### config.mk
export PLATFORM = ihp-sg13g2
export DESIGN_NAME = alu_serial_sequencer
export DESIGN_NICKNAME = d
export VERILOG_FILES = /design/src/rtl/alu_ctrl_pkg.sv /design/src/rtl/ALU_1_Bit.sv /design/src/rtl/alu_serial_sequencer.sv
export SDC_FILE = /design/constraint.sdc
export NUM_CORES = 1
export LEC_CHECK = 0
export CELL_PAD_IN_SITES_DETAIL_PLACEMENT = 1
export CELL_PAD_IN_SITES_GLOBAL_PLACEMENT = 1
export CORE_MARGIN = 22
export CORE_UTILIZATION = 30
export CTS_BUF_LIST = sg13g2_buf_8 sg13g2_buf_16
export DETAILED_ROUTE_END_ITERATION = 12
export DONT_BUFFER_PORTS = 1
export GPL_ROUTABILITY_DRIVEN = 0
export PLACE_DENSITY_LB_ADDON = 0.2
export SYNTH_ARGS = -nofsm -noshare
export SYNTH_HDL_FRONTEND = slang
export SYNTH_HIERARCHICAL = 1
export SYNTH_SLANG_ARGS = --single-unit
### constraint.sdc
create_clock -name clk -period 1.3 [get_ports clk]
set_input_delay 0.13 -clock clk [delete_from_list [all_inputs] [get_ports clk]]
set_output_delay 0.13 -clock clk [all_outputs]
set_load 0.02 [all_outputs]
### src/rtl/alu_ctrl_pkg.sv
// alu_ctrl_pkg: shared ALU-control opcodes, slice function codes and sequencer states
package alu_ctrl_pkg;
    localparam logic [3:0] OP_AND = 4'b0000;
    localparam logic [3:0] OP_OR  = 4'b0001;
    localparam logic [3:0] OP_ADD = 4'b0010;
    localparam logic [3:0] OP_SUB = 4'b0110;
    localparam logic [3:0] OP_SLT = 4'b0111;
    localparam logic [3:0] OP_NOR = 4'b1100;
    localparam logic [1:0] F_AND   = 2'b00;
    localparam logic [1:0] F_OR    = 2'b01;
    localparam logic [1:0] F_SUM   = 2'b10;
    localparam logic [1:0] F_PASSB = 2'b11;
    typedef enum logic [1:0] {IDLE, RUN, DONE} state_t;
endpackage

### src/rtl/ALU_1_Bit.sv
// ALU_1_Bit: one-bit MIPS ALU slice; select = {a_invert, b_invert, function[1:0]}
module ALU_1_Bit
    import alu_ctrl_pkg::*;
(
    input  logic       A,
    input  logic       B,
    input  logic       Cin,
    input  logic [3:0] select,
    output logic       O,
    output logic       Co
);
    logic a_i, b_i;
    assign a_i = A ^ select[3];
    assign b_i = B ^ select[2];
    assign Co  = (a_i & b_i) | (a_i & Cin) | (b_i & Cin);
    always_comb
        O = (select[1:0] == F_AND) ? (a_i & b_i) :
            (select[1:0] == F_OR)  ? (a_i | b_i) :
            (select[1:0] == F_SUM) ? (a_i ^ b_i ^ Cin) : b_i;
endmodule

### src/rtl/alu_serial_sequencer.sv
// alu_serial_sequencer: bit-serial ALU, one ALU_1_Bit slice reused LSB first over WIDTH cycles
module alu_serial_sequencer
    import alu_ctrl_pkg::*;
#(
    parameter int WIDTH = 32,
    parameter int CNT_W = $clog2(WIDTH)
) (
    input  logic             clk,
    input  logic             reset,
    input  logic             start,
    input  logic [3:0]       op,
    input  logic [WIDTH-1:0] a,
    input  logic [WIDTH-1:0] b,
    output logic             ready,
    output logic             busy,
    output logic             done,
    output logic [WIDTH-1:0] result,
    output logic             zero,
    output logic             carry_out,
    output logic             overflow
);
    state_t             state, state_n;
    logic [CNT_W-1:0]   cnt;
    logic               carry, o, co, accept, last, is_slt;
    logic [WIDTH-1:0]   a_sh, b_sh, res_sh, res_n;
    logic [3:0]         op_q, sel;

    ALU_1_Bit u_slice (
        .A      (a_sh[0]),
        .B      (b_sh[0]),
        .Cin    (carry),
        .select (sel),
        .O      (o),
        .Co     (co)
    );

    assign accept = start && (state != RUN);
    assign last   = (state == RUN) && (cnt == CNT_W'(WIDTH - 1));
    assign is_slt = (op_q == OP_SLT);
    assign ready  = (state != RUN);
    assign busy   = (state == RUN);
    assign done   = (state == DONE);

    always_comb begin
        state_n = state;
        state_n = accept ? RUN : (state == RUN) ? (last ? DONE : RUN) : IDLE;
    end

    always_ff @(posedge clk)
        state <= reset ? IDLE : state_n;

    // On the last bit, carry holds the MSB carry-in and co the MSB carry-out
    assign res_n = is_slt ? {{(WIDTH-1){1'b0}}, o ^ carry ^ co} : {o, res_sh[WIDTH-1:1]};

    always_ff @(posedge clk) begin
        if (reset) begin
            cnt       <= '0;
            carry     <= 1'b0;
            a_sh      <= '0;
            b_sh      <= '0;
            res_sh    <= '0;
            op_q      <= '0;
            sel       <= '0;
            result    <= '0;
            zero      <= 1'b0;
            carry_out <= 1'b0;
            overflow  <= 1'b0;
        end else if (accept) begin
            a_sh  <= a;
            b_sh  <= b;
            op_q  <= op;
            sel   <= (op == OP_SLT) ? OP_SUB : op;
            carry <= op[2];
            cnt   <= '0;
        end else if (state == RUN) begin
            carry  <= co;
            a_sh   <= a_sh >> 1;
            b_sh   <= b_sh >> 1;
            res_sh <= {o, res_sh[WIDTH-1:1]};
            cnt    <= last ? cnt : cnt + 1'b1;
            if (last) begin
                result    <= res_n;
                zero      <= (res_n == '0);
                overflow  <= (op_q == OP_ADD || op_q == OP_SUB) ? (carry ^ co) : 1'b0;
                carry_out <= (sel[1:0] == F_SUM && !is_slt) ? co : 1'b0;
            end
        end
    end
endmodule
---- After elaboration in Yosys (flattened, before gate mapping) ----
Index checks and enable logic that the tools add are counted.
storage, ports and cells
  word-level logic and storage cells ...... 69
  output and inout port bits .............. 38
  bits of input ports ..................... 71
  register bits after elaboration ......... 147
operators by class
  bitwise operators ....................... 16
  add/sub/neg operators ................... 1
  mux-type cells .......................... 16
  equality and inequality tests ........... 10
  reduce and logical (&&, ||, !) cells .... 13
operators with widths
  cell                                                              number
  32-bit two-way mux                                                5
  32-bit zero test                                                  1
  4-bit by 3-bit == test with 1-bit output (second input constant)  3
  1-bit two-way mux                                                 9
  1-bit XOR                                                         7
  5-bit by 1-bit adder with 5-bit output (second input constant)    1
  5-bit == test (second input constant)                             1
  2-bit by 1-bit == test with 1-bit output (second input constant)  2
  2-bit == test (second input constant)                             2
  4-bit by 2-bit == test with 1-bit output (second input constant)  1
  4-bit two-way mux                                                 1
  2-bit AND reduction                                               2
  1-bit AND                                                         3
  1-bit logical AND                                                 3
  1-bit NOT                                                         3
  1-bit bitwise OR                                                  3
  3-bit AND reduction                                               1
  3-bit OR reduction                                                1
  2-bit zero test                                                   1
  2-bit two-way mux                                                 1
  2-bit by 1-bit != test with 1-bit output (second input constant)  1
  2-bit nonzero test                                                1
  2-bit OR reduction                                                1
  1-bit zero test                                                   1
  1-bit logical OR                                                  1

---- Logic depth before layout (Yosys ltp) ----
Gate-level depths: netlist of run 1.
  word-level depth ........................ 10
  depth in mapped cells ................... 8
  depth with buffers taken out ............ 8

---- By module ----
The synthesis of run 1 kept the hierarchy.
modules (own cells, without submodules)
  module                seq. area each (µm²)  area each (µm²)  instances  cells each
  alu_serial_sequencer  7,005.4               12,386.9         1          723
  ALU_1_Bit             0.0                   161.4            1          16

---- Worst setup path before layout of run 1 ----
Ideal clock, no wire load.
  path type ............................... register to register
  from .................................... register op_q[2]
  to ...................................... register zero
  slack ................................... 8 ps
  data arrival time ....................... 1,170 ps
  required time ........................... 1,178 ps
  cell stages (with the launch flop) ...... 9
  buffers on the path ..................... 0
  setup time .............................. 122 ps
  period minus slack after synthesis ...... 1,292 ps
  cells stage by stage .................... dfrbpq_1 xnor2_1 mux2_1 a22oi_1 o21ai_1 nor4_1 and4_1 nand4_1 nand3_1
on the way
  word-level cells in the longest chain between the ends .. 3
ends and longest elaborated chain
  what                                      line                        source
  start: declaration                        alu_serial_sequencer.sv:26  logic [3:0] op_q, sel;
  start signal: assignment                  alu_serial_sequencer.sv:71  op_q <= op;
  4-bit by 3-bit == test with 1-bit output  alu_serial_sequencer.sv:39  assign is_slt = (op_q == OP_SLT);
  32-bit two-way mux                        alu_serial_sequencer.sv:53  assign res_n = is_slt ? {{(WIDTH-1){1'b0}}, o ^ carry ^ co} : {o, res_sh[WIDTH-1:1]};
  32-bit zero test                          alu_serial_sequencer.sv:83  zero <= (res_n == '0);
  end signal: assignment                    alu_serial_sequencer.sv:83
  end: declaration                          alu_serial_sequencer.sv:18  output logic zero,
Every way passes these cells.
A chain may end at the register's enable or synchronous reset.

---- Worst setup path after layout of run 1 ----
  from .................................... register b_sh[0]
  to ...................................... register zero
on the way
  word-level cells in the longest chain between the ends .. 10
  elaborated cells on any way between the ends .. 15
  classes of those cells .................. mux: 4; bitwise: 10; reduce/logical: 1
ends and longest elaborated chain
  what                      line                        source
  start: declaration        alu_serial_sequencer.sv:25  logic [WIDTH-1:0] a_sh, b_sh, res_sh, res_n;
  start signal: assignment  alu_serial_sequencer.sv:78  b_sh <= b_sh >> 1;
  1-bit XOR (*)             ALU_1_Bit.sv:14             assign b_i = B ^ select[2];
  1-bit XOR (2 in series)   ALU_1_Bit.sv:19             (select[1:0] == F_SUM) ? (a_i ^ b_i ^ Cin) : b_i;
  1-bit two-way mux         ALU_1_Bit.sv:19
  1-bit two-way mux         ALU_1_Bit.sv:18             (select[1:0] == F_OR) ? (a_i | b_i) :
  1-bit two-way mux (*)     ALU_1_Bit.sv:17             O = (select[1:0] == F_AND) ? (a_i & b_i) :
  via o                     alu_serial_sequencer.sv:24  logic carry, o, co, accept, last, is_slt;
  1-bit XOR (2 in series)   alu_serial_sequencer.sv:53
  32-bit two-way mux (*)    alu_serial_sequencer.sv:53
  32-bit zero test (*)      alu_serial_sequencer.sv:83
Mark *: on every way through the listed nets, which the timed path passes. The rest lies on a longest branch.

==> impl_metrics.prom, run 1 <==
# TYPE chip_impl_metric gauge
chip_impl_metric{name="wl",unit="microns"} 27000
chip_impl_metric{name="share_of_layout_cells_above_drive_strength_1",unit="%"} 7.39
chip_impl_metric{name="die_width",unit="microns"} 249
chip_impl_info{name="synth.area.top_cells",value="dfrbpq_1 (56%), mux2_1 (9.3%), nor2_1 (7.7%)"} 1
chip_impl_metric{name="worstRegToRegCells",unit=""} 8
chip_impl_metric{name="maxCapViolations",unit=""} 0
chip_impl_metric{name="detail-route-antenna-nets",unit=""} 0
chip_impl_info{name="rsz0062_at_grt",value="yes"} 1
chip_impl_info{name="yosys_most_used_dff",value="dfrbpq_1"} 1
chip_impl_metric{name="remaining_drc_errors",unit=""} 0
chip_impl_metric{name="post-route-worst-setup-slack",unit="ps"} 6.14
chip_impl_metric{name="detail_route.first_pass.iterations",unit=""} 6
chip_impl_metric{name="number_of_antenna_violations_at_the_first_check_in_global_routing",unit=""} 0
chip_impl_metric{name="cts_buffer_depth",unit=""} 3
chip_impl_metric{name="tightestPinTransition",unit="ps"} 298
chip_impl_info{name="crit_path_start_kind",value="flip-flop"} 1
chip_impl_metric{name="drt-vias-per-instance",unit=""} 5.22
chip_impl_metric{name="nets",unit=""} 1100
chip_impl_metric{name="area.growth.synth_to_final",unit="%"} 32.6
chip_impl_metric{name="synth-seq-cells",unit=""} 143
chip_impl_metric{name="insertedDiodeCount",unit=""} 0
chip_impl_metric{name="netlist_instances",unit=""} 739
chip_impl_metric{name="required_time_of_the_critical_path",unit="ps"} 1550
chip_impl_metric{name="first_pass_grt_wire_length",unit="microns"} 40600
chip_impl_metric{name="drt_first_iter_violations",unit=""} 139
chip_impl_metric{name="vias_in_the_first_global_route",unit=""} 5826
chip_impl_metric{name="congestion_overflow_gr",unit=""} 0
chip_impl_metric{name="final_count_of_hold_timing_violations",unit=""} 1
chip_impl_metric{name="core_area",unit="sq mm"} 0.0409
chip_impl_info{name="synth_top_area_cell",value="dfrbpq_1"} 1
chip_impl_metric{name="fanout_violations",unit=""} 2
chip_impl_metric{name="yosysWarningCount",unit=""} 4
chip_impl_metric{name="setup_viol",unit=""} 0
chip_impl_metric{name="post-route-min-period",unit="ps"} 1290
chip_impl_metric{name="io_pins",unit=""} 109
chip_impl_metric{name="synth_top_area_share",unit="%"} 55.8
chip_impl_metric{name="pwr_cell_area",unit="mW/mm^2"} 740
chip_impl_metric{name="maxClockFrequency",unit="MHz"} 773
chip_impl_metric{name="tap_cells",unit=""} 0
chip_impl_info{name="clock_tree_from_tritoncts",value="built"} 1
chip_impl_metric{name="track_usage",unit="%"} 5.72
chip_impl_metric{name="place_worst_setup_slack",unit="ps"} -9.23
chip_impl_metric{name="netlist_area",unit="sq mm"} 0.0125
chip_impl_metric{name="grt_max_degree",unit=""} 109
chip_impl_metric{name="post-dp-hpwl",unit="microns"} 18300
chip_impl_info{name="yosys.cell_count.top_type",value="dfrbpq_1"} 1
chip_impl_metric{name="initial_utilization",unit="%"} 30.7
chip_impl_info{name="r2r-start",value="b_sh[0]"} 1
chip_impl_metric{name="htree_num_levels",unit=""} 5
chip_impl_metric{name="final_util",unit="%"} 40.7
chip_impl_metric{name="timing.slew.headroom",unit="%"} 88.1
chip_impl_info{name="critPathCaptureType",value="flip-flop"} 1
chip_impl_info{name="run_status",value="finished, violations left"} 1
chip_impl_metric{name="core.rowCount",unit=""} 53
chip_impl_metric{name="dr_total_vias",unit=""} 5436
chip_impl_info{name="crit_type",value="reg2reg"} 1
chip_impl_info{name="timing.critical_path.from",value="b_sh[0]"} 1
chip_impl_metric{name="tritoncts_buffer_count",unit=""} 49
chip_impl_metric{name="path_clk_slew",unit="ps"} 30
chip_impl_info{name="failed_checks",value="hold timing, fanout limit"} 1
chip_impl_info{name="hp-class",value="in2reg"} 1
chip_impl_metric{name="post_synth_cell_types",unit=""} 28
chip_impl_info{name="cts_root_buf",value="buf_8"} 1
chip_impl_metric{name="final_min_period_over_clock_period",unit="%"} 99.5
chip_impl_metric{name="worst_skew_pair.late_latency",unit="ps"} 370
chip_impl_metric{name="die_h",unit="microns"} 249
chip_impl_metric{name="floorplan.die_area",unit="sq mm"} 0.0618
chip_impl_metric{name="clkSinkCount",unit=""} 143
chip_impl_metric{name="slew_viol_final",unit=""} 0
chip_impl_info{name="worst_r2r_endpoint",value="zero"} 1
chip_impl_metric{name="ys_seq_area_share",unit="%"} 55.8
chip_impl_metric{name="wl_per_cell",unit="microns"} 25.9
chip_impl_metric{name="critPathMaxFanout",unit=""} 2
chip_impl_metric{name="avgSynthCellArea",unit="sq um"} 17.0
chip_impl_metric{name="portBuffers",unit=""} 0
chip_impl_metric{name="filler_cell_count",unit=""} 2804
chip_impl_info{name="critical_path.endpoint",value="zero"} 1
chip_impl_metric{name="regToRegSetupSlack",unit="ps"} 6
chip_impl_metric{name="worst_clock_skew",unit="ps"} 6.28
chip_impl_metric{name="ir_worst_vdd",unit="mV"} 9.30
chip_impl_metric{name="static-leakage-power",unit="uW"} 1.53
chip_impl_info{name="synth_top_cells_by_count",value="dfrbpq_1 (143), nor2_1 (133), nand2_1 (75), nor3_1 (71), mux2_1 (64)"} 1
chip_impl_metric{name="final.hold.worst_slack",unit="ps"} -4.88
chip_impl_metric{name="crit_arrival",unit="ps"} 1540
-- layout by cell type (no fill, tap or decap), types with 4 or more instances in the layout --
| cell | count |
|---|---|
| tiehi | 143 |
| dfrbpq_1 | 142 |
| nor2_1 | 133 |
| dlygate4sd3_1 | 77 |
| nand2_1 | 75 |
| nor3_1 | 71 |
| mux2_1 | 64 |
| buf_1 | 52 |
| inv_1 | 50 |
| a21oi_1 | 48 |
| nand3_1 | 38 |
| o21ai_1 | 35 |
| buf_8 | 34 |
| buf_16 | 17 |
| buf_2 | 14 |
| nor4_1 | 8 |
| buf_4 | 7 |
| nor2b_1 | 6 |
| and4_1 | 4 |
| xnor2_1 | 4 |
-- cell type report --
type / count / area, sq um / area share [%]
repair buffers: 152 / 1930 / 11.6
flip-flops and latches: 143 / 7010 / 42.1
inverters: 36 / 201 / 1.21
tie cells: 143 / 1040 / 6.24
multi-input cells: 504 / 4880 / 29.3
clock buffers: 49 / 1500 / 9.04
clock inverters: 15 / 81.6 / 0.491
-- flip-flops by register name (all words and copies together) (netlist names) --
name,count
result,32
sel,1
carry_out,1
op_q,4
zero,1
overflow,1
a_sh,32
carry,1
cnt,5
b_sh,32
state,2
res_sh,31
-- how the worst min path moves through the flow --
stage	depth (start not counted)	to	from
2_1_floorplan	2	op_q[0]	op[0]
3_3_place_gp	1	b_sh[17]	reset
3_5_place_dp	1	b_sh[22]	reset
4_1_cts	1	b_sh[18]	reset
5_1_grt	3	b_sh[14]	b[14]
6_report	3	b_sh[14]	b[14]
-- cell families after synthesis --
group                  share of synthesized area [%]
AND/OR/NAND/NOR                                 22.9
multiplexers                                    9.25
XOR/XNOR                                       0.578
flip-flops                                      55.8
buffers and inverters                           5.25
AO/OA/AOI/OAI                                   6.17
other                                         0.0578
-- critical path, cell delays in order (launching register included) --
cell	delay (ps)
dfrbpq_2	190
xnor2_1	110
mux2_1	190
a22oi_1	90
o21ai_1	100
nor4_1	150
and4_1	180
nand4_1	110
nand3_1	50
-- routing by layer --
metal,routed length (microns),share of wire [%],vias up,track usage [%]
Metal5,0,0,-,0
Metal4,21,0.078,0,0
Metal3,11600,43,10,9.17
Metal2,15400,57,2382,14.3
Metal1,-,-,3044,-
-- where the power goes --
part           switching, uW  total, uW  internal (uW)
sequential              62.5       6240           6170
combinational            355        750            394
clock                   1650       5330           3680
total                   2060      12300          10200
-- metrics by stage --
stage          total power, uW  setup TNS, ps  instances  area, sq um
3_3_place_gp              6820              0        894        13600
3_5_place_dp              6830          -9.23        895        13700
6_report                 12300              0       1042        16600
4_1_cts                  12300              0        979        15600
2_1_floorplan             6740              0        881        13600
5_1_grt                  12800           -184       1042        16600
-- timing repair --
item | CTS | global route
endpoints found under the setup margin | 3 | 17
hold buffers | 19 | 60
cloned | 0 | 0
setup buffers | 1 | 4
hold endpoints to repair | 105 | 96
resized for setup | 5 | 13
pin swaps | 3 | 7
Power figures use the tool's default switching activity.
==> run 2: changes to the inputs <==
ABC_AREA = 1   (was default)
==> impl_metrics.prom, run 2 <==
# TYPE chip_impl_metric gauge
chip_impl_info{name="largest_registers",value="a_sh x32, b_sh x32, result x32"} 1
chip_impl_metric{name="netlist_area",unit="sq mm"} 0.0121
chip_impl_metric{name="clkSinkCount",unit=""} 143
chip_impl_metric{name="worst_skew_pair.late_latency",unit="ps"} 380
chip_impl_metric{name="nets",unit=""} 1043
chip_impl_info{name="run_status",value="finished, violations left"} 1
chip_impl_metric{name="wl",unit="microns"} 26400
chip_impl_metric{name="share_of_layout_cells_above_drive_strength_1",unit="%"} 13.2
chip_impl_info{name="yosys_most_used_dff",value="dfrbpq_1"} 1
chip_impl_metric{name="synth-seq-cells",unit=""} 143
chip_impl_metric{name="final_min_period_over_clock_period",unit="%"} 94.3
chip_impl_metric{name="post-dp-hpwl",unit="microns"} 19700
chip_impl_metric{name="crit_arrival",unit="ps"} 1480
chip_impl_info{name="hp-start",value="start"} 1
chip_impl_metric{name="detail_route.first_pass.iterations",unit=""} 6
chip_impl_metric{name="ys_seq_area_share",unit="%"} 58.1
chip_impl_metric{name="number_of_antenna_violations_at_the_first_check_in_global_routing",unit=""} 0
chip_impl_metric{name="path_clk_slew",unit="ps"} 30
chip_impl_metric{name="required_time_of_the_critical_path",unit="ps"} 1560
chip_impl_metric{name="initial_utilization",unit="%"} 30.6
chip_impl_metric{name="cts_buffer_depth",unit=""} 3
chip_impl_metric{name="final_util",unit="%"} 41.1
chip_impl_metric{name="setup_viol",unit=""} 0
chip_impl_metric{name="detail-route-antenna-nets",unit=""} 0
chip_impl_metric{name="core_area",unit="sq mm"} 0.0393
chip_impl_metric{name="drt-vias-per-instance",unit=""} 5.51
chip_impl_metric{name="final.hold.worst_slack",unit="ps"} 60.4
chip_impl_info{name="clock_tree_from_tritoncts",value="built"} 1
chip_impl_metric{name="regToRegSetupSlack",unit="ps"} 70
chip_impl_info{name="hp-class",value="in2reg"} 1
chip_impl_metric{name="vias_in_the_first_global_route",unit=""} 5919
chip_impl_metric{name="congestion_overflow_gr",unit=""} 0
chip_impl_metric{name="post-route-min-period",unit="ps"} 1230
chip_impl_metric{name="timing.slew.headroom",unit="%"} 88.8
chip_impl_metric{name="post_synth_cell_types",unit=""} 25
chip_impl_metric{name="pwr_cell_area",unit="mW/mm^2"} 760
chip_impl_info{name="rsz0062_at_grt",value="yes"} 1
chip_impl_metric{name="wl_per_cell",unit="microns"} 26.8
chip_impl_metric{name="ir_worst_vdd",unit="mV"} 10.6
chip_impl_metric{name="first_pass_grt_wire_length",unit="microns"} 40200
chip_impl_metric{name="dp_cells",unit=""} 844
chip_impl_metric{name="worstRegToRegCells",unit=""} 11
chip_impl_metric{name="static-leakage-power",unit="uW"} 1.47
chip_impl_info{name="yosys.cell_count.top_type",value="dfrbpq_1"} 1
chip_impl_info{name="worst_r2r_endpoint",value="zero"} 1
chip_impl_metric{name="fin_area",unit="sq mm"} 0.0162
chip_impl_metric{name="htree_num_levels",unit=""} 5
chip_impl_metric{name="fin_cells",unit=""} 985
chip_impl_metric{name="tap_cells",unit=""} 0
chip_impl_info{name="synth_top_area_cell",value="dfrbpq_1"} 1
chip_impl_metric{name="worst_clock_skew",unit="ps"} 13.7
chip_impl_metric{name="maxCapViolations",unit=""} 0
chip_impl_metric{name="die_width",unit="microns"} 244
chip_impl_metric{name="grt_max_degree",unit=""} 70
chip_impl_metric{name="dpl-instance-area",unit="sq mm"} 0.0133
chip_impl_metric{name="routed_length_on_metal2",unit="microns"} 14900
chip_impl_info{name="failed_checks",value="fanout limit"} 1
chip_impl_metric{name="fanout_violations",unit=""} 2
chip_impl_metric{name="totalNegativeSetupSlack",unit="ps"} 0
chip_impl_info{name="synth.area.top_cells",value="dfrbpq_1 (58%), a21oi_1 (5.9%), a221oi_1 (4.0%)"} 1
chip_impl_metric{name="core.rowCount",unit=""} 52
chip_impl_metric{name="tightestPinTransition",unit="ps"} 280
chip_impl_info{name="crit_type",value="reg2reg"} 1
chip_impl_info{name="cts_root_buf",value="buf_8"} 1
chip_impl_metric{name="io_pins",unit=""} 109
chip_impl_metric{name="hold_path_depth",unit=""} 4
chip_impl_metric{name="area.growth.synth_to_final",unit="%"} 34.0
chip_impl_info{name="hold-path-endpoint",value="b_sh[27]"} 1
chip_impl_metric{name="portBuffers",unit=""} 0
chip_impl_info{name="critPathCaptureType",value="flip-flop"} 1
chip_impl_info{name="crit_path_start_kind",value="flip-flop"} 1
chip_impl_metric{name="die_h",unit="microns"} 244
chip_impl_metric{name="tritoncts_buffer_count",unit=""} 49
chip_impl_metric{name="remaining_drc_errors",unit=""} 0
chip_impl_info{name="synth_top_cells_by_count",value="dfrbpq_1 (143), a21oi_1 (79), nand2_1 (65), nor2_1 (57), inv_1 (51)"} 1
chip_impl_metric{name="final_count_of_hold_timing_violations",unit=""} 0
chip_impl_metric{name="filler_cell_count",unit=""} 2681
chip_impl_metric{name="sequential_cell_area",unit="sq mm"} 0.00701
chip_impl_metric{name="area_of_the_multi_input_gates",unit="sq mm"} 0.00428
chip_impl_metric{name="slew_viol_final",unit=""} 0
chip_impl_info{name="r2r-start",value="op_q[3]"} 1
chip_impl_info{name="mostFrequentLayoutCells",value="tiehi (143), dfrbpq_1 (139), a21oi_1 (78)"} 1
chip_impl_info{name="layout.cells.most_common",value="tiehi"} 1
chip_impl_metric{name="netlist_instances",unit=""} 676
chip_impl_metric{name="insertedDiodeCount",unit=""} 0
chip_impl_metric{name="wl_metal4",unit="microns"} 231
chip_impl_metric{name="drt_first_iter_violations",unit=""} 219
chip_impl_metric{name="track_usage",unit="%"} 5.87
chip_impl_metric{name="yosysWarningCount",unit=""} 4
chip_impl_metric{name="synth_top_area_share",unit="%"} 58.1
chip_impl_metric{name="dr_wl_metal3",unit="microns"} 11300
chip_impl_metric{name="dr_total_vias",unit=""} 5427
chip_impl_metric{name="critPathMaxFanout",unit=""} 5
chip_impl_metric{name="floorplan.die_area",unit="sq mm"} 0.0598
chip_impl_metric{name="avgSynthCellArea",unit="sq um"} 17.8
chip_impl_metric{name="maxClockFrequency",unit="MHz"} 816
==> run 2: through the flow <==
stage | total power (uW) | setup slack [ps]
5_1_grt | 12700 | -17.0
2_1_floorplan | 6710 | 176
3_3_place_gp | 6840 | 90.5
3_5_place_dp | 6860 | 40.3
6_report | 12300 | 74.5
4_1_cts | 12200 | 20.8
==> run 2: repair_timing <==
action | CTS | global route
gates resized for setup | 2 | 19
endpoints found under the hold margin | 71 | 68
setup buffers | 0 | 6
pin swaps | 0 | 6
setup endpoints to repair | 1 | 31
hold buffers | 14 | 57
==> run 2: worst max-delay path by stage <==
stage	startpoint	to	slack [ps]	depth (start not counted)
2_1_floorplan	op_q[3]	zero	180	13
3_3_place_gp	op_q[3]	zero	90	13
3_5_place_dp	op_q[3]	zero	40	14
4_1_cts	state[0]	busy	20	4
5_1_grt	op_q[2]	zero	-20	11
6_report	op_q[3]	zero	70	11
==> run 2: critical path, stage by stage, from the launching register on <==
cell and delay [ps]:
dfrbpq_2 200, xor2_1 150, nor2_2 80, nor3_2 100, nor2b_1 40, nand2_1 30
nand2_1 90, o21ai_1 110, nand2_1 80, nor3_2 100, nand3_1 90, nand2_1 40
==> run 2: power by group <==
| group | switching, uW | internal, uW |
|---|---|---|
| clock | 1590 | 3680 |
| combinational | 410 | 313 |
| sequential | 74.7 | 6200 |
| total | 2080 | 10200 |
==> run 2: cell families (layout without fill, tap and decap cells) <==
family,Yosys count,after routing,synth area share (%)
compound gates,217,217,19.2
xor+xnor,2,2,0.241
buf+inv,103,270,6.58
flops,143,143,58.1
other cells,1,143,0.0602
simple gates,210,210,15.8
==> run 2: cell type report <==
class	count	area share [%]
flip-flops and latches	143	43.4
multi-input cells	429	26.5
repair buffers	152	11.9
clock buffers	49	9.31
tie cells	143	6.42
inverters	54	1.92
clock inverters	15	0.505
==> run 2: per-layer routing <==
metal | vias to the layer above | track usage [%] | part of all wire [%]
Metal4 | 0 | 0.0517 | 0.88
Metal1 | 2924 | - | -
Metal2 | 2469 | 14.7 | 56
Metal5 | - | 0 | 0
Metal3 | 34 | 9.26 | 43
==> run 3: changes to the inputs <==
CORE_MARGIN = 35   (was 22)
GPL_TIMING_DRIVEN = 0   (was default)
==> impl_metrics.prom, run 3 (synthesis results as in run 2) <==
# TYPE chip_impl_metric gauge
chip_impl_metric{name="maxCapViolations",unit=""} 0
chip_impl_metric{name="detail_route.first_pass.iterations",unit=""} 4
chip_impl_metric{name="dr_total_vias",unit=""} 5574
chip_impl_metric{name="floorplan.die_area",unit="sq mm"} 0.0731
chip_impl_metric{name="area.growth.synth_to_final",unit="%"} 40.1
chip_impl_info{name="largest_registers",value="a_sh x32, b_sh x32, result x32"} 1
chip_impl_metric{name="post-route-worst-setup-slack",unit="ps"} -8.98
chip_impl_metric{name="post-route-min-period",unit="ps"} 1310
chip_impl_metric{name="nets",unit=""} 1078
chip_impl_metric{name="remaining_drc_errors",unit=""} 0
chip_impl_metric{name="tightestPinTransition",unit="ps"} 288
chip_impl_metric{name="core_area",unit="sq mm"} 0.0393
chip_impl_info{name="layout.cells.most_common",value="tiehi"} 1
chip_impl_metric{name="share_of_layout_cells_above_drive_strength_1",unit="%"} 16.3
chip_impl_metric{name="cts_buffer_depth",unit=""} 3
chip_impl_metric{name="post-dp-hpwl",unit="microns"} 23800
chip_impl_metric{name="htree_num_levels",unit=""} 5
chip_impl_metric{name="fin_cells",unit=""} 1020
chip_impl_metric{name="clkSinkCount",unit=""} 143
chip_impl_info{name="critPathCaptureType",value="flip-flop"} 1
chip_impl_metric{name="fin_area",unit="sq mm"} 0.0169
chip_impl_metric{name="drt_first_iter_violations",unit=""} 214
chip_impl_metric{name="power_frac_clock",unit="%"} 42.8
chip_impl_metric{name="detail-route-antenna-nets",unit=""} 0
chip_impl_info{name="critical_path.cell_chain",value="inv_4, nand2_2, buf_16, nor3_2, nand2_2, buf_8, buf_16, buf_16, nor3_2, a21o_1"} 1
chip_impl_metric{name="slew_viol_final",unit=""} 0
chip_impl_metric{name="intPower",unit="uW"} 10300
chip_impl_info{name="hp-class",value="in2reg"} 1
chip_impl_metric{name="seq_power_share",unit="%"} 50.4
chip_impl_metric{name="net-switching-power",unit="uW"} 2190
chip_impl_metric{name="required_time_of_the_critical_path",unit="ps"} 1550
chip_impl_metric{name="drt-vias-per-instance",unit=""} 5.46
chip_impl_metric{name="portBuffers",unit=""} 0
chip_impl_metric{name="totalNegativeSetupSlack",unit="ps"} -8.98
chip_impl_metric{name="critPathMaxFanout",unit=""} 8
chip_impl_info{name="failed_checks",value="fanout limit, setup timing"} 1
chip_impl_metric{name="wl_metal4",unit="microns"} 153
chip_impl_metric{name="path_buf_inv",unit=""} 5
chip_impl_metric{name="crit_arrival",unit="ps"} 1560
chip_impl_metric{name="dr_wl_metal3",unit="microns"} 13600
chip_impl_info{name="rsz0062_at_grt",value="yes"} 1
chip_impl_metric{name="first_pass_grt_wire_length",unit="microns"} 46700
chip_impl_metric{name="pwr_cell_area",unit="mW/mm^2"} 737
chip_impl_metric{name="core.rowCount",unit=""} 52
chip_impl_info{name="run_status",value="finished, violations left"} 1
chip_impl_metric{name="die_width",unit="microns"} 270
chip_impl_metric{name="track_usage",unit="%"} 5.63
chip_impl_metric{name="fanout_violations",unit=""} 1
chip_impl_metric{name="routed_length_on_metal2",unit="microns"} 17500
chip_impl_metric{name="grt_max_degree",unit=""} 17
chip_impl_metric{name="wl_per_cell",unit="microns"} 30.6
chip_impl_metric{name="die_h",unit="microns"} 270
chip_impl_info{name="cts_root_buf",value="buf_8"} 1
chip_impl_metric{name="timing.critical_path.slowest_cell_delay",unit="ps"} 190
chip_impl_metric{name="io_pins",unit=""} 109
chip_impl_metric{name="maxClockFrequency",unit="MHz"} 764
chip_impl_metric{name="initial_utilization",unit="%"} 30.6
chip_impl_metric{name="p_comb_share",unit="%"} 6.8
chip_impl_metric{name="wl",unit="microns"} 31200
chip_impl_metric{name="insertedDiodeCount",unit=""} 0
chip_impl_metric{name="final_count_of_hold_timing_violations",unit=""} 0
chip_impl_metric{name="ir_worst_vdd",unit="mV"} 15.0
chip_impl_metric{name="worst_skew_pair.late_latency",unit="ps"} 370
chip_impl_info{name="crit_path_frequent_cell",value="buf_16"} 1
chip_impl_info{name="clock_tree_from_tritoncts",value="built"} 1
chip_impl_metric{name="worst_clock_skew",unit="ps"} 7.31
chip_impl_info{name="crit_type",value="reg2reg"} 1
chip_impl_metric{name="timing.slew.headroom",unit="%"} 88.5
chip_impl_metric{name="setup_viol",unit=""} 1
chip_impl_info{name="worst_path_dominant_cell_family",value="simple AND/OR/NAND/NOR gates"} 1
chip_impl_info{name="critPathSlowestCell",value="nor3_2"} 1
chip_impl_metric{name="number_of_antenna_violations_at_the_first_check_in_global_routing",unit=""} 0
chip_impl_metric{name="static-leakage-power",unit="uW"} 1.44
chip_impl_metric{name="dp_cells",unit=""} 868
chip_impl_metric{name="tritoncts_buffer_count",unit=""} 49
chip_impl_metric{name="tap_cells",unit=""} 0
chip_impl_metric{name="vias_in_the_first_global_route",unit=""} 6241
chip_impl_info{name="mostFrequentLayoutCells",value="tiehi (143), dfrbpq_1 (139), a21oi_1 (78)"} 1
chip_impl_metric{name="path_clk_slew",unit="ps"} 30
chip_impl_metric{name="power.switching_fraction",unit="%"} 17.6
chip_impl_info{name="crit_path_start_kind",value="flip-flop"} 1
chip_impl_metric{name="dpl-instance-area",unit="sq mm"} 0.0134
chip_impl_metric{name="congestion_overflow_gr",unit=""} 0
chip_impl_metric{name="final_min_period_over_clock_period",unit="%"} 101
run 3: changes by cell type in the layout (fill, tap and decap cells not counted), moves of 2 or more:
cell	change
nor2b_2	+6
inv_1	-2
buf_4	+6
buf_16	+4
nand2_1	-2
buf_1	+12
nand2_2	+2
inv_2	+2
nor2b_1	-6
buf_8	+15
run 3: worst paths after layout:
check             startpoint         end  slack, ps  cells after the start
setup / recovery    state[1]  result[16]         -9                     10
hold / removal         reset       carry        120                      3
hold reg to reg    res_sh[2]   res_sh[2]        310                      2
setup reg to reg    state[1]  result[16]         -9                     10
run 3: timing repair:
action | 4_1_cts | 5_1_grt
hold buffers | 69 | 0
setup buffers | 9 | 11
endpoints found under the hold margin | 70 | 0
resized for setup | 70 | 32
pin swaps | 4 | 13
setup endpoints to repair | 122 | 92
run 3: routing by layer:
layer	GRT usage [%]	share of wire, %
Metal2	14.1	56
Metal3	8.92	43
Metal4	0	0.49
Metal5	0	0
run 3: area by class of cell:
type	count	area, sq um
Fill cell	2633	22500
Sequential cell	143	7010
Multi-Input combinational cell	429	4320
Timing Repair Buffer	139	2050
Clock buffer	49	1500
Tie cell	143	1040
Buffer	48	561
Inverter	54	314
Clock inverter	15	81.6
run 3: per-stage QoR:
| stage | power, uW | utilization (%) | hold WS, ps | setup WS (ps) |
|---|---|---|---|---|
| 6_report | 12400 | 42.9 | 125 | -8.98 |
| 5_1_grt | 12900 | 42.9 | 106 | -73.6 |
| 4_1_cts | 12500 | 42.2 | 107 | -5.12 |
| 3_5_place_dp | 6930 | 34.2 | 251 | -679 |
| 3_3_place_gp | 6870 | 33.3 | 248 | -52.6 |
| 2_1_floorplan | 6710 | - | 244 | 176 |
run 3: worst reg2reg max path, stage by stage (launching register included):
cell and delay (ps):
dfrbpq_2 180, inv_4 30, nand2_2 90, buf_16 110, nor3_2 190, nand2_2 150, buf_8 120, buf_16 70
buf_16 80, nor3_2 90, a21o_1 90
run 3: power by group through the flow:
| stage | sequential [uW] | clock (uW) | combinational (uW) |
|---|---|---|---|
| after floorplan | 6290 | 0 | 420 |
| after detailed placement | 6320 | 0 | 605 |
| after global routing | 6290 | 5640 | 939 |
| after global placement | 6320 | 0 | 551 |
| final | 6270 | 5330 | 841 |
| after CTS | 6270 | 5410 | 813 |
